Note: the PDK is modified. The flow below ran on IHP SG13G2 with a modified .lib file, in which the cells' delays, pin capacitances and power were randomly rescaled. The results are therefore not those of the original IHP SG13G2. The other PDK files (.lef, .gds, wire RC) are unchanged.

$ cat src/rtl/dsm_decim.sv
// rtl/dsm_decim.sv - sinc^ORDER CIC decimator recovering the 16.16 target from a MASH output stream.
// Optional macro DSM_DECIM_SETTLE_EN hides the first ORDER-1 unsettled results after reset.
module dsm_decim #(
  parameter int ORDER = 5,
  parameter int LOG2R = 8,
  localparam int ACCW = 16 + ORDER * LOG2R
) (
  input  logic        clk,
  input  logic        rst,
  input  logic [15:0] in_value,
  input  logic        in_valid,
  output logic [31:0] out_data,
  output logic        out_valid,
  input  logic        out_ready,
  output logic        ovf,
  input  logic        clr_ovf
);

  localparam int SH = ORDER * LOG2R - 16;

  logic [ACCW-1:0]  integ_q [ORDER];
  logic [ACCW-1:0]  integ_d [ORDER];
  logic [LOG2R-1:0] cnt_q;
  logic [LOG2R-1:0] cnt_d;
  logic             strobe;

  logic [ACCW-1:0]  comb_q [ORDER+1];
  logic [ACCW-1:0]  dly_q  [ORDER];
  logic [ORDER:0]   vld_q;

  logic [31:0]      res_data;
  logic             res_vld;

  logic [31:0]      out_data_q, out_data_d;
  logic             out_valid_q, out_valid_d;
  logic             ovf_q, ovf_d;

  // Integrators chain on next-state values so the strobe sample reaches I_ORDER at once.
  always_comb begin
    integ_d = integ_q;
    cnt_d   = cnt_q;
    if (in_valid) begin
      integ_d[0] = integ_q[0] + {{(ACCW-16){1'b0}}, in_value};
      for (int k = 1; k < ORDER; k++) begin
        integ_d[k] = integ_q[k] + integ_d[k-1];
      end
      cnt_d = cnt_q + 1'b1;
    end
  end

  assign strobe = in_valid && (cnt_q == '1);

  always_ff @(posedge clk or posedge rst) begin
    if (rst) begin
      for (int k = 0; k < ORDER; k++) begin
        integ_q[k] <= '0;
      end
      cnt_q <= '0;
    end else begin
      integ_q <= integ_d;
      cnt_q   <= cnt_d;
    end
  end

  // Comb stage k consumes comb_q[k-1]; dly_q[k-1] holds its previous decimated input.
  always_ff @(posedge clk or posedge rst) begin
    if (rst) begin
      for (int k = 0; k <= ORDER; k++) begin
        comb_q[k] <= '0;
      end
      for (int k = 0; k < ORDER; k++) begin
        dly_q[k] <= '0;
      end
      vld_q <= '0;
    end else begin
      vld_q[0] <= strobe;
      if (strobe) begin
        comb_q[0] <= integ_d[ORDER-1];
      end
      for (int k = 1; k <= ORDER; k++) begin
        vld_q[k] <= vld_q[k-1];
        if (vld_q[k-1]) begin
          comb_q[k]  <= comb_q[k-1] - dly_q[k-1];
          dly_q[k-1] <= comb_q[k-1];
        end
      end
    end
  end

  assign res_data = 32'(comb_q[ORDER] >> SH);

`ifdef DSM_DECIM_SETTLE_EN
  localparam logic [2:0] SETTLE_N = 3'(ORDER - 1);

  logic [2:0] settle_q;
  logic       settled;

  assign settled = (settle_q == SETTLE_N);
  assign res_vld = vld_q[ORDER] && settled;

  always_ff @(posedge clk or posedge rst) begin
    if (rst) begin
      settle_q <= '0;
    end else if (vld_q[ORDER] && !settled) begin
      settle_q <= settle_q + 1'b1;
    end
  end
`else
  assign res_vld = vld_q[ORDER];
`endif

  // A drop sets ovf after the clear is applied, so a simultaneous set wins.
  always_comb begin
    out_data_d  = out_data_q;
    out_valid_d = out_valid_q;
    ovf_d       = ovf_q;
    if (clr_ovf) begin
      ovf_d = 1'b0;
    end
    if (res_vld) begin
      if (!out_valid_q || out_ready) begin
        out_data_d  = res_data;
        out_valid_d = 1'b1;
      end else begin
        ovf_d = 1'b1;
      end
    end else if (out_ready) begin
      out_valid_d = 1'b0;
    end
  end

  always_ff @(posedge clk or posedge rst) begin
    if (rst) begin
      out_data_q  <= '0;
      out_valid_q <= 1'b0;
      ovf_q       <= 1'b0;
    end else begin
      out_data_q  <= out_data_d;
      out_valid_q <= out_valid_d;
      ovf_q       <= ovf_d;
    end
  end

  assign out_data  = out_data_q;
  assign out_valid = out_valid_q;
  assign ovf       = ovf_q;

endmodule

$ cat config.mk
export PLATFORM = ihp-sg13g2
export DESIGN_NAME = dsm_decim
export DESIGN_NICKNAME = d
export VERILOG_FILES = /design/src/rtl/dsm_decim.sv
export SDC_FILE = /design/constraint.sdc
export NUM_CORES = 2
export LEC_CHECK = 0
export BUFFER_PORTS_ARGS = -buffer_cell sg13g2_buf_2
export CAP_MARGIN = 30
export CORE_ASPECT_RATIO = 1.5
export CORE_MARGIN = 22
export CORE_UTILIZATION = 30
export CTS_BUF_LIST = sg13g2_buf_4
export DETAILED_ROUTE_END_ITERATION = 10
export LIB_FILES = /design/modified/sg13g2_stdcell_typ_1p20V_25C.lib
export PLACE_DENSITY = 0.54
export SLEW_MARGIN = 20
export SYNTH_ARGS = -nofsm -noshare
export SYNTH_HDL_FRONTEND = slang
export SYNTH_SLANG_ARGS = --single-unit
export TNS_END_PERCENT = 20
$ cat constraint.sdc
create_clock -name clk -period 22.5 [get_ports clk]
set_input_delay 4.5 -clock clk [delete_from_list [all_inputs] [get_ports clk]]
set_output_delay 4.5 -clock clk [all_outputs]
set_load 0.05 [all_outputs]
$ cat ihp-sg13g2_excerpts/config.mk
# Some lines of ihp-sg13g2/config.mk
# The design's config.mk overrides what is set with ?=.
export DONT_USE_CELLS += \
sg13g2_lgcp_1 \
sg13g2_sighold \
sg13g2_slgcp_1 \
sg13g2_dfrbp_2
export IO_PLACER_V ?= Metal2
export IO_PLACER_H ?= Metal3
export CORE_MARGIN ?= 17.5
export PLACE_DENSITY ?= 0.65
export MIN_ROUTING_LAYER    ?= Metal2
export MAX_ROUTING_LAYER    ?= Metal5
$ cat ihp-sg13g2_excerpts/tech.lef
# Some lines of ihp-sg13g2/lef/sg13g2_tech.lef
LAYER Metal2
  TYPE ROUTING ;
  DIRECTION VERTICAL ;
  PITCH 0.48 ;
  WIDTH 0.20 ;
END Metal2
LAYER Metal3
  TYPE ROUTING ;
  DIRECTION HORIZONTAL ;
  PITCH 0.42 ;
  WIDTH 0.20 ;
END Metal3
LAYER Metal4
  TYPE ROUTING ;
  DIRECTION VERTICAL ;
  PITCH 0.48 ;
  WIDTH 0.20 ;
END Metal4
LAYER Metal5
  TYPE ROUTING ;
  DIRECTION HORIZONTAL ;
  PITCH 0.42 ;
  WIDTH 0.20 ;
END Metal5
# Some lines of ihp-sg13g2/lef/sg13g2_stdcell.lef
SITE CoreSite
  CLASS CORE ;
  SIZE 0.48 BY 3.78 ;
END CoreSite
$ cat ihp-sg13g2_excerpts/setRC.tcl
# Some lines of ihp-sg13g2/setRC.tcl
# Resistance in kohm and capacitance in pF, per um of wire. Final timing uses extracted values instead.
set_layer_rc -layer Metal2 -resistance 2.53519E-03 -capacitance 1.69121E-04
set_layer_rc -layer Metal3 -resistance 1.54329E-03 -capacitance 1.82832E-04
set_layer_rc -layer Metal4 -resistance 6.31424E-04 -capacitance 1.66454E-04
set_layer_rc -layer Metal5 -resistance 6.84051E-04 -capacitance 8.57431E-05
set_wire_rc -signal -resistance 2.07259E-03 -capacitance 1.73072E-04
set_wire_rc -clock -resistance 2.48603E-03 -capacitance 1.44812E-04
$ cat ihp-sg13g2_excerpts/modified/cells.lib
/* modified .lib: these are not the original PDK's values */
/* An excerpt, not the whole library; the values are the modified ones that the flow read. Cells:
   for some kinds of gate, the type with the most instances after synthesis. Some cells of the worst
   setup path after layout are included. Some of that path's arcs have their delay table, with only
   the index points near the path's slews and loads. Where several tables fit an arc's edges, the
   slowest sets its delay; tables that set no delay on this path are left out. Further tables are
   examples, with their first few index points only. Other cells, attributes and tables are omitted.
   */
/* /design/modified/sg13g2_stdcell_typ_1p20V_25C.lib (modified) */
library (sg13g2_stdcell_typ_1p20V_25C) {
  delay_model : table_lookup;
  capacitive_load_unit (1,pf);
  leakage_power_unit : "1pW";
  time_unit : "1ns";
  voltage_unit : "1V";
  nom_voltage : 1.2;
  power_lut_template (POWER_7x7ds1) {
    variable_1 : input_transition_time;
    variable_2 : total_output_net_capacitance;
  }
  lu_table_template (TIMING_DELAY_7x7ds1) {
    variable_1 : input_net_transition;
    variable_2 : total_output_net_capacitance;
  }
  power_lut_template (passive_POWER_7x1ds1) {
    variable_1 : input_transition_time;
  }
  cell (sg13g2_a21oi_1) {
    area : 9.072;
    cell_leakage_power : 116.767;
    pin (Y) {
      direction : "output";
      function : "!((A1*A2)+B1)";
    }
    pin (A1) {
      direction : "input";
      capacitance : 0.00253169;
    }
    pin (A2) {
      direction : "input";
      capacitance : 0.00256157;
    }
    pin (B1) {
      direction : "input";
      capacitance : 0.00241776;
    }
  }
  cell (sg13g2_a221oi_1) {
    area : 14.5152;
    pin (Y) {
      direction : "output";
      function : "!((A1*A2)+(B1*B2)+C1)";
      timing () {
        related_pin : "C1";
        timing_sense : negative_unate;
        timing_type : combinational;
        when : "(!A1 * !A2 * B1 * !B2)";
        cell_fall (TIMING_DELAY_7x7ds1) {
          index_1 ("0.0966, 0.174");
          index_2 ("0.001, 0.0234, 0.039");
          values ( \
            "0.0587881, 0.144193, 0.188003", \
            "0.0746379, 0.185266, 0.236483" \
          );
        }
      }
    }
    pin (A1) {
      direction : "input";
      capacitance : 0.0024919;
    }
    pin (A2) {
      direction : "input";
      capacitance : 0.00252207;
    }
    pin (B1) {
      direction : "input";
      capacitance : 0.00245661;
    }
    pin (B2) {
      direction : "input";
      capacitance : 0.0025373;
    }
    pin (C1) {
      direction : "input";
      capacitance : 0.00239896;
    }
  }
  cell (sg13g2_and2_1) {
    area : 9.072;
    cell_leakage_power : 143.114;
    pin (X) {
      direction : "output";
      function : "(A*B)";
    }
    pin (A) {
      direction : "input";
      capacitance : 0.00277139;
    }
    pin (B) {
      direction : "input";
      capacitance : 0.00276437;
    }
  }
  cell (sg13g2_and4_1) {
    area : 14.5152;
    pin (X) {
      direction : "output";
      function : "(A*B*C*D)";
      timing () {
        related_pin : "A";
        timing_sense : positive_unate;
        timing_type : combinational;
        cell_fall (TIMING_DELAY_7x7ds1) {
          index_1 ("0.174, 0.3294");
          index_2 ("0.001, 0.0234");
          values ( \
            "0.133002, 0.198589", \
            "0.16796, 0.238485" \
          );
        }
      }
    }
    pin (A) {
      direction : "input";
      capacitance : 0.00258305;
    }
    pin (B) {
      direction : "input";
      capacitance : 0.00272041;
    }
    pin (C) {
      direction : "input";
      capacitance : 0.0027154;
    }
    pin (D) {
      direction : "input";
      capacitance : 0.00272407;
    }
  }
  cell (sg13g2_buf_1) {
    area : 7.2576;
    cell_leakage_power : 82.7377;
    pin (X) {
      direction : "output";
      function : "A";
    }
    pin (A) {
      direction : "input";
      capacitance : 0.00285187;
    }
  }
  cell (sg13g2_buf_2) {
    area : 9.072;
    pin (X) {
      direction : "output";
      function : "A";
      timing () {
        related_pin : "A";
        timing_sense : positive_unate;
        timing_type : combinational;
        cell_rise (TIMING_DELAY_7x7ds1) {
          index_1 ("0.0186, 0.0966");
          index_2 ("0.001, 0.0468");
          values ( \
            "0.0414905, 0.0933895", \
            "0.0691962, 0.121895" \
          );
        }
      }
    }
    pin (A) {
      direction : "input";
      capacitance : 0.00330027;
    }
  }
  cell (sg13g2_dfrbpq_1) {
    area : 48.9888;
    cell_leakage_power : 592.199;
    pin (Q) {
      direction : "output";
      function : "IQ";
      timing () {
        related_pin : "CLK";
        timing_sense : non_unate;
        timing_type : rising_edge;
        cell_rise (TIMING_DELAY_7x7ds1) {
          index_1 ("0.0186, 0.0966");
          index_2 ("0.001, 0.0234");
          values ( \
            "0.179759, 0.254789", \
            "0.222965, 0.298657" \
          );
        }
      }
    }
    pin (CLK) {
      direction : "input";
      capacitance : 0.00246502;
      internal_power () {
        rise_power (passive_POWER_7x1ds1) {
          index_1 ("0.0186, 0.0966");
          values ( \
            "0.0150236, 0.0144983" \
          );
        }
      }
    }
    pin (D) {
      direction : "input";
      capacitance : 0.00126346;
    }
    pin (RESET_B) {
      direction : "input";
      capacitance : 0.00452713;
    }
    ff (IQ,IQN) {
      clear : "RESET_B'";
      clocked_on : "CLK";
      next_state : "D";
    }
  }
  cell (sg13g2_inv_1) {
    area : 5.4432;
    cell_leakage_power : 73.7137;
    pin (Y) {
      direction : "output";
      function : "!(A)";
      timing () {
        related_pin : "A";
        timing_sense : negative_unate;
        timing_type : combinational;
        cell_rise (TIMING_DELAY_7x7ds1) {
          index_1 ("0.0186, 0.0966");
          index_2 ("0.001, 0.0234");
          values ( \
            "0.0228268, 0.0942356", \
            "0.0442151, 0.141391" \
          );
        }
      }
    }
    pin (A) {
      direction : "input";
      capacitance : 0.00243733;
    }
  }
  cell (sg13g2_mux2_1) {
    area : 18.144;
    cell_leakage_power : 290.68;
    pin (X) {
      direction : "output";
      function : "(!S*A0)+(S*A1)";
      timing () {
        related_pin : "S";
        timing_sense : negative_unate;
        timing_type : combinational;
        when : "(A0 * !A1)";
        cell_fall (TIMING_DELAY_7x7ds1) {
          index_1 ("0.174, 0.3294");
          index_2 ("0.001, 0.0234");
          values ( \
            "0.235785, 0.316167", \
            "0.273014, 0.353511" \
          );
        }
      }
      internal_power () {
        related_pin : "S";
        rise_power (POWER_7x7ds1) {
          index_1 ("0.0186, 0.0966");
          index_2 ("0.001, 0.0234, 0.039");
          values ( \
            "0.0142505, 0.0148481, 0.0148912", \
            "0.0141071, 0.0146744, 0.0147661" \
          );
        }
      }
    }
    pin (A0) {
      direction : "input";
      capacitance : 0.00350349;
    }
    pin (A1) {
      direction : "input";
      capacitance : 0.00363461;
    }
    pin (S) {
      direction : "input";
      capacitance : 0.00636339;
    }
  }
  cell (sg13g2_nand2_1) {
    area : 7.2576;
    cell_leakage_power : 69.0588;
    pin (Y) {
      direction : "output";
      function : "!(A*B)";
    }
    pin (A) {
      direction : "input";
      capacitance : 0.00328996;
    }
    pin (B) {
      direction : "input";
      capacitance : 0.00339506;
    }
  }
  cell (sg13g2_nand2b_1) {
    area : 9.072;
    pin (Y) {
      direction : "output";
      function : "!(!A_N*B)";
      timing () {
        related_pin : "B";
        timing_sense : negative_unate;
        timing_type : combinational;
        cell_fall (TIMING_DELAY_7x7ds1) {
          index_1 ("0.174, 0.3294");
          index_2 ("0.001, 0.0234, 0.039, 0.0648");
          values ( \
            "0.102579, 0.27041, 0.363045, 0.509266", \
            "0.12785, 0.339687, 0.443674, 0.600135" \
          );
        }
      }
    }
    pin (A_N) {
      direction : "input";
      capacitance : 0.00255609;
    }
    pin (B) {
      direction : "input";
      capacitance : 0.00344892;
    }
  }
  cell (sg13g2_nor2_1) {
    area : 7.2576;
    cell_leakage_power : 95.362;
    pin (Y) {
      direction : "output";
      function : "!(A+B)";
    }
    pin (A) {
      direction : "input";
      capacitance : 0.00377044;
    }
    pin (B) {
      direction : "input";
      capacitance : 0.00361963;
    }
  }
  cell (sg13g2_nor4_2) {
    area : 21.7728;
    pin (Y) {
      direction : "output";
      function : "!(A+B+C+D)";
      timing () {
        related_pin : "B";
        timing_sense : negative_unate;
        timing_type : combinational;
        cell_fall (TIMING_DELAY_7x7ds1) {
          index_1 ("0.174, 0.3294, 0.6408");
          index_2 ("0.001, 0.0468");
          values ( \
            "0.0776139, 0.164324", \
            "0.102937, 0.21981", \
            "0.136515, 0.300744" \
          );
        }
      }
    }
    pin (A) {
      direction : "input";
      capacitance : 0.00714101;
    }
    pin (B) {
      direction : "input";
      capacitance : 0.00708928;
    }
    pin (C) {
      direction : "input";
      capacitance : 0.00703335;
    }
    pin (D) {
      direction : "input";
      capacitance : 0.00686212;
    }
  }
  cell (sg13g2_o21ai_1) {
    area : 9.072;
    cell_leakage_power : 96.2464;
    pin (Y) {
      direction : "output";
      function : "!((A1+A2)*B1)";
      timing () {
        related_pin : "A2";
        timing_sense : negative_unate;
        timing_type : combinational;
        cell_rise (TIMING_DELAY_7x7ds1) {
          index_1 ("0.0966, 0.174");
          index_2 ("0.001, 0.0234, 0.039");
          values ( \
            "0.0641651, 0.183954, 0.262593", \
            "0.0792357, 0.20936, 0.288319" \
          );
        }
      }
    }
    pin (A1) {
      direction : "input";
      capacitance : 0.00310183;
    }
    pin (A2) {
      direction : "input";
      capacitance : 0.00307335;
    }
    pin (B1) {
      direction : "input";
      capacitance : 0.00295286;
    }
  }
  cell (sg13g2_or2_1) {
    area : 9.072;
    cell_leakage_power : 150.512;
    pin (X) {
      direction : "output";
      function : "(A+B)";
    }
    pin (A) {
      direction : "input";
      capacitance : 0.00229594;
    }
    pin (B) {
      direction : "input";
      capacitance : 0.00213632;
    }
  }
  cell (sg13g2_or4_1) {
    area : 14.5152;
    pin (X) {
      direction : "output";
      function : "(A+B+C+D)";
      timing () {
        related_pin : "B";
        timing_sense : positive_unate;
        timing_type : combinational;
        cell_fall (TIMING_DELAY_7x7ds1) {
          index_1 ("0.0966, 0.174, 0.3294");
          index_2 ("0.001, 0.0234, 0.039");
          values ( \
            "0.193301, 0.274295, 0.312814", \
            "0.211721, 0.293282, 0.332019", \
            "0.2403, 0.3246, 0.36394" \
          );
        }
      }
    }
    pin (A) {
      direction : "input";
      capacitance : 0.0024067;
    }
    pin (B) {
      direction : "input";
      capacitance : 0.00232235;
    }
    pin (C) {
      direction : "input";
      capacitance : 0.00229188;
    }
    pin (D) {
      direction : "input";
      capacitance : 0.00221553;
    }
  }
  cell (sg13g2_xnor2_1) {
    area : 14.5152;
    cell_leakage_power : 202.558;
    pin (Y) {
      direction : "output";
      function : "!(A^B)";
      timing () {
        related_pin : "B";
        timing_sense : non_unate;
        timing_type : combinational;
        cell_rise (TIMING_DELAY_7x7ds1) {
          index_1 ("0.0186, 0.0966, 0.174");
          index_2 ("0.001, 0.0234");
          values ( \
            "0.0603392, 0.230669", \
            "0.096562, 0.276765", \
            "0.119279, 0.320636" \
          );
        }
      }
      internal_power () {
        related_pin : "B";
        rise_power (POWER_7x7ds1) {
          index_1 ("0.0186, 0.0966");
          index_2 ("0.001, 0.0234, 0.039");
          values ( \
            "0.0112956, 0.0112487, 0.0109924", \
            "0.0108168, 0.0110407, 0.0109863" \
          );
        }
      }
    }
    pin (A) {
      direction : "input";
      capacitance : 0.00505961;
    }
    pin (B) {
      direction : "input";
      capacitance : 0.00457948;
    }
  }
}
(results with the modified .lib)
; Cells and area after synthesis, for the excerpt's cell types
[synth_cells_by_type]
columns = cell, count, total_area_um2
row1 = dfrbpq_1, 920, 45069.7
row2 = buf_1, 881, 6393.9
row3 = xnor2_1, 767, 11133.2
row4 = nand2_1, 685, 4971.5
row5 = o21ai_1, 665, 6032.9
row6 = nor2_1, 643, 4666.6
row7 = a21oi_1, 553, 5016.8
row8 = mux2_1, 423, 7674.9
row9 = inv_1, 374, 2035.8
row10 = nand2b_1, 224, 2032.1
row11 = a221oi_1, 149, 2162.8
row12 = and2_1, 136, 1233.8
row13 = buf_2, 116, 1052.4
row14 = or2_1, 108, 979.8
row15 = and4_1, 29, 420.9
row16 = or4_1, 22, 319.3
row17 = nor4_2, 15, 326.6
row18 = types not in the excerpt (25), 1411, 16433.6
row19 = all cells, 8121, 117956.6

; Slew, load and delay along the final worst setup path
; Extracted parasitics: loads include the wires, and delays are computed at the effective capacitance, not at the whole load.
[layout_path_start]
path_kind = input to register
port_arrival_ns = 4.5000
[layout_path_arcs]
columns = cell, pins, edges, wire_delay_in_ns, in_slew_ns, fanout, output_load_pF, cell_delay_ns
row1 = buf_2, A->X, rise->rise, 0.0001, 0.0002, 7, 0.0357, 0.0738
row2 = a22oi_1, B1->Y, rise->fall, 0.0004, 0.0602, 4, 0.0158, 0.1388
row3 = o21ai_1, A2->Y, fall->rise, 0.0003, 0.1544, 6, 0.0304, 0.2379
row4 = nand2b_1, B->Y, rise->fall, 0.0004, 0.2376, 6, 0.0236, 0.3002
row5 = and4_1, A->X, fall->fall, 0.0003, 0.2260, 1, 0.0043, 0.1546
row6 = a221oi_1, A2->Y, fall->rise, 0.0000, 0.0352, 6, 0.0354, 0.5035
row7 = nand2_1, B->Y, rise->fall, 0.0009, 0.5751, 5, 0.0201, 0.3816
row8 = a221oi_1, B2->Y, fall->rise, 0.0004, 0.2925, 2, 0.0192, 0.4239
row9 = nor4_2, B->Y, rise->fall, 0.0004, 0.3653, 3, 0.0238, 0.1674
row10 = nor3_2, A->Y, fall->rise, 0.0006, 0.1127, 4, 0.0198, 0.1799
row11 = a221oi_1, B2->Y, rise->fall, 0.0002, 0.1595, 2, 0.0217, 0.2338
row12 = a221oi_1, B2->Y, fall->rise, 0.0009, 0.1939, 3, 0.0236, 0.4359
row13 = [34 not listed], n/a, n/a, n/a, n/a, n/a, n/a, n/a
row14 = a21o_2, A1->X, fall->fall, 0.0001, 0.1123, 2, 0.0066, 0.1882
row15 = a22oi_1, B2->Y, fall->rise, 0.0001, 0.0468, 2, 0.0078, 0.1167
row16 = a221oi_1, C1->Y, rise->fall, 0.0000, 0.1264, 1, 0.0061, 0.0866
row17 = or4_1, B->X, fall->fall, 0.0001, 0.1074, 5, 0.0206, 0.2667
row18 = a221oi_1, A2->Y, fall->rise, 0.0002, 0.0955, 1, 0.0042, 0.2076
row19 = or3_2, B->X, rise->rise, 0.0000, 0.1490, 2, 0.0083, 0.1359
row20 = a21o_2, A2->X, rise->rise, 0.0000, 0.0332, 3, 0.0219, 0.1541
row21 = nand2_2, B->Y, rise->fall, 0.0004, 0.0778, 1, 0.0055, 0.0847
row22 = a21oi_2, A2->Y, fall->rise, 0.0000, 0.1159, 1, 0.0060, 0.1148
row23 = xnor2_1, B->Y, rise->rise, 0.0001, 0.0719, 2, 0.0118, 0.1705
row24 = mux2_1, S->X, rise->fall, 0.0001, 0.2081, 1, 0.0054, 0.2596
row25 = mux2_1, A1->X, fall->fall, 0.0000, 0.0511, 1, 0.0026, 0.1410
[layout_capture]
arrival_ns = 16.5542
required_ns = 22.8650
setup_slack_ns = 6.3108

(results with the modified .lib)
==> results.toml <==
[min_path]
hold_path_class = "reg -> reg"

[grt]
global_route_wire_length_before_repair_mm = 310
grt_max_degree = 17
track_usage = 0.0540
number_of_global_route_vias_before_repair = 49300
grt_antenna_before_repair = 1
grt_overflow_total = 0

[outcome]
run_status = "complete, but fails checks"
violations = "fanout limit"

[clocking]
clock_sink_count = 920
cts-root-to-sink-buffers = 4
clkLatencyLatePin_ns = 0.51
clk_pin_slew_ns = 0.04
tritoncts.num_buffers = 190
post_cts.resized_instances = 0
post_cts_setup_driven_buffer_insertion_count = 0
hold_buffers = 0
tritoncts_clock_tree = "done"
cts.htree.levels = 5
cts_root_buf = "sg13g2_buf_4"

[place]
placement.setup.worst_slack_ns = 5.80
portBuffers = 54
gpl.final_weighted_congestion = 0.469
estimated_wirelength_of_the_detail_placed_design_mm = 149

[yosys]
synth_seq_cells = 920
netlist_instances = 8121
synth-seq-area-share = 0.382
yosys_warns = 1
synth.distinct_cells = 42
syn_avg_cell_area_sq_um = 14.5
syn-cell-area_sq_um = 118000
synth.net_count = 8142

[sta]
maxSlewHeadroom = 0.688
totalNegativeSetupSlack_ns = 0
tightestPinTransition_ns = 0.782
period_needed_ns = 16.19
timing_max_transition_violations_final = 0
timing.final.ws_setup_ns = 6.31
clock_skew_ns = 0.0246
fanout_violations = 1
finalHoldViolCount = 0
finalSetupViolations = 0
final_min_period_over_clock_period = 0.720
rsz0062_at_grt = "no"
max_freq_mhz = 61.8

[layout]
drive_above_1_share = 0.0474
layout-area-overhead-vs-synth_pct = -1.20
seq_area_sq_um = 45100
number_of_antenna_cells_inserted = 0
number_of_nets_in_the_layout = 7771
nFillCells = 26100
multiInputGateArea_sq_um = 62200

[critical_path]
slowest_stage = "sg13g2_a221oi_1"
slowest_delay_ns = 0.50
timing.critical_path.from_type = "input port"
critical_path.endpoint_type = "flop"
worstSetupPathType = "in -> reg"
worst-path-max-fanout = 8
worst_path_most_repeated_cell = "sg13g2_a221oi_1"
critical_path_arrival_ns = 16.55
crit_required_ns = 22.86

[route]
vias = 50300
post_drt_wl_per_cell_um = 24.6
detail_route.wirelength_mm = 193
drt-initial-drc-count = 2338
postRouteAntennaNets = 0
avgViaCountPerCell = 6.42
drt_pre_antenna_iters = 4
post-route-drc-count = 0

[die]
die_h_um = 812
number_of_top_level_pins = 55
die_x_um = 556
start_util = 0.302
row_count = 202
design.die.area_sq_um = 451000
nWellTaps = 0
design.core.area_sq_um = 391000

[job]
max_cap_violations = 0
==> worst paths after layout <==
kind / depth (start not counted) / to / slack [ns] / from
worst max-delay path: 58 / comb_q[335]$_DFFE_PP0P_ / 6.31 / in_value[1]
worst min-delay path: 2 / ovf$_DFF_PP0_ / 0.33 / vld_q[5]$_DFF_PP0_
worst max register to register: 57 / comb_q[335]$_DFFE_PP0P_ / 10.05 / integ_q[224]$_DFFE_PP0P_
worst min register to register: 2 / ovf$_DFF_PP0_ / 0.33 / vld_q[5]$_DFF_PP0_
max in group asynchronous: 11 / integ_q[231]$_DFFE_PP0P_ / 16.41 / rst
min in group asynchronous: 3 / comb_q[138]$_DFFE_PP0P_ / 4.60 / rst
==> state kept, by name, indices dropped and copies added, names as in the netlist <==
name       cells
comb_q       312
dly_q        280
integ_q      280
out_data      32
cnt_q          8
vld_q          6
out_valid      1
ovf            1
==> per-layer routing <==
| metal | up-vias | wire length [um] | share of wire | global-route usage |
|---|---|---|---|---|
| Metal2 | 22700 | 113000 | 0.59 | 0.145 |
| Metal1 | 26800 | - | - | - |
| Metal5 | - | 33 | 0.00017 | 0 |
| Metal3 | 802 | 75300 | 0.39 | 0.0767 |
| Metal4 | 2 | 4710 | 0.024 | 0.000658 |
==> through the flow <==
stage | hold WS, ns | cell area [sq um] | util | std cells
finish | 0.328 | 117000 | 0.298 | 7842
global route | 0.342 | 117000 | 0.298 | 7842
CTS | 0.320 | 117000 | 0.298 | 7842
detailed placement | 0.317 | 113000 | 0.289 | 7558
global placement | 0.310 | 113000 | 0.289 | 7558
floorplan | 0.223 | 118000 | - | 8121
==> worst max-delay path, delay by kind of cell <==
kind	cells	cell delay, ns
AND/OR/NAND/NOR	20	3.72
XOR/XNOR	6	1.58
buffers and inverters	3	0.38
multiplexers	2	0.40
AO/OA/AOI/OAI	27	5.95
==> kinds of logic after synthesis <==
kind of cell	share of synthesized area
AOI/OAI and AO/OA	0.141
xor gates and xnor gates	0.121
buffers and inverters	0.0906
DFF	0.382
muxes	0.0651
and+or+nand+nor	0.200
==> synthesized netlist by cell type, drive strengths merged <==
master,n,share of area
buf,1066,0.073
dfrbpq,920,0.38
xnor2,767,0.094
nand2,699,0.043
o21ai,665,0.051
nor2,648,0.040
a21oi,578,0.046
mux2,423,0.065
inv,376,0.017
nand2b,225,0.017
xor2,220,0.027
nor2b,185,0.014
a21o,172,0.019
nand3,170,0.013
nor3,166,0.013
a221oi,149,0.018
and2,136,0.010
or2,108,0.0083
a22oi,80,0.0074
nand4,78,0.0072
nor4,72,0.0080
or3,66,0.0071
and3,50,0.0054
nand3b,50,0.0054
and4,30,0.0037
or4,22,0.0027
==> layout by cell type, fill, tap and decap left out, types with 5 or more instances in the layout <==
cell type	synthesis	routed
sg13g2_or3_1	64	64
sg13g2_inv_2	2	27
sg13g2_a21o_2	6	6
sg13g2_a21o_1	166	166
sg13g2_or2_1	108	108
sg13g2_nor3_1	159	159
sg13g2_a21oi_2	25	25
sg13g2_o21ai_1	665	665
sg13g2_nand2b_1	224	224
sg13g2_a21oi_1	553	553
sg13g2_inv_1	374	421
sg13g2_nor3_2	7	7
sg13g2_and4_1	29	29
sg13g2_and3_1	49	49
sg13g2_a221oi_1	149	149
sg13g2_nor2_1	643	643
sg13g2_buf_2	116	54
sg13g2_nor4_1	57	57
sg13g2_and2_1	136	136
sg13g2_nor2b_1	183	183
sg13g2_nand3_1	170	170
sg13g2_dfrbpq_1	920	920
sg13g2_nand4_1	78	78
sg13g2_a22oi_1	80	80
sg13g2_mux2_1	423	423
sg13g2_inv_4	0	9
sg13g2_buf_4	50	203
sg13g2_nand2_1	685	685
sg13g2_nor4_2	15	15
sg13g2_nand3b_1	50	50
sg13g2_xor2_1	220	220
sg13g2_xnor2_1	767	767
sg13g2_nand2_2	14	14
sg13g2_buf_1	881	449
sg13g2_or4_1	22	22
sg13g2_nor2_2	5	5
==> cell type report <==
class / instances / area share
clock inverters: 81 / 0.00459
inverters: 376 / 0.0176
flip-flops and latches: 920 / 0.387
clock buffers: 203 / 0.0253
multi-input cells: 5759 / 0.534
repair buffers: 503 / 0.0322
Power is not shown: default switching activity piles up to over one toggle a cycle in this logic, so the estimate is an artifact.
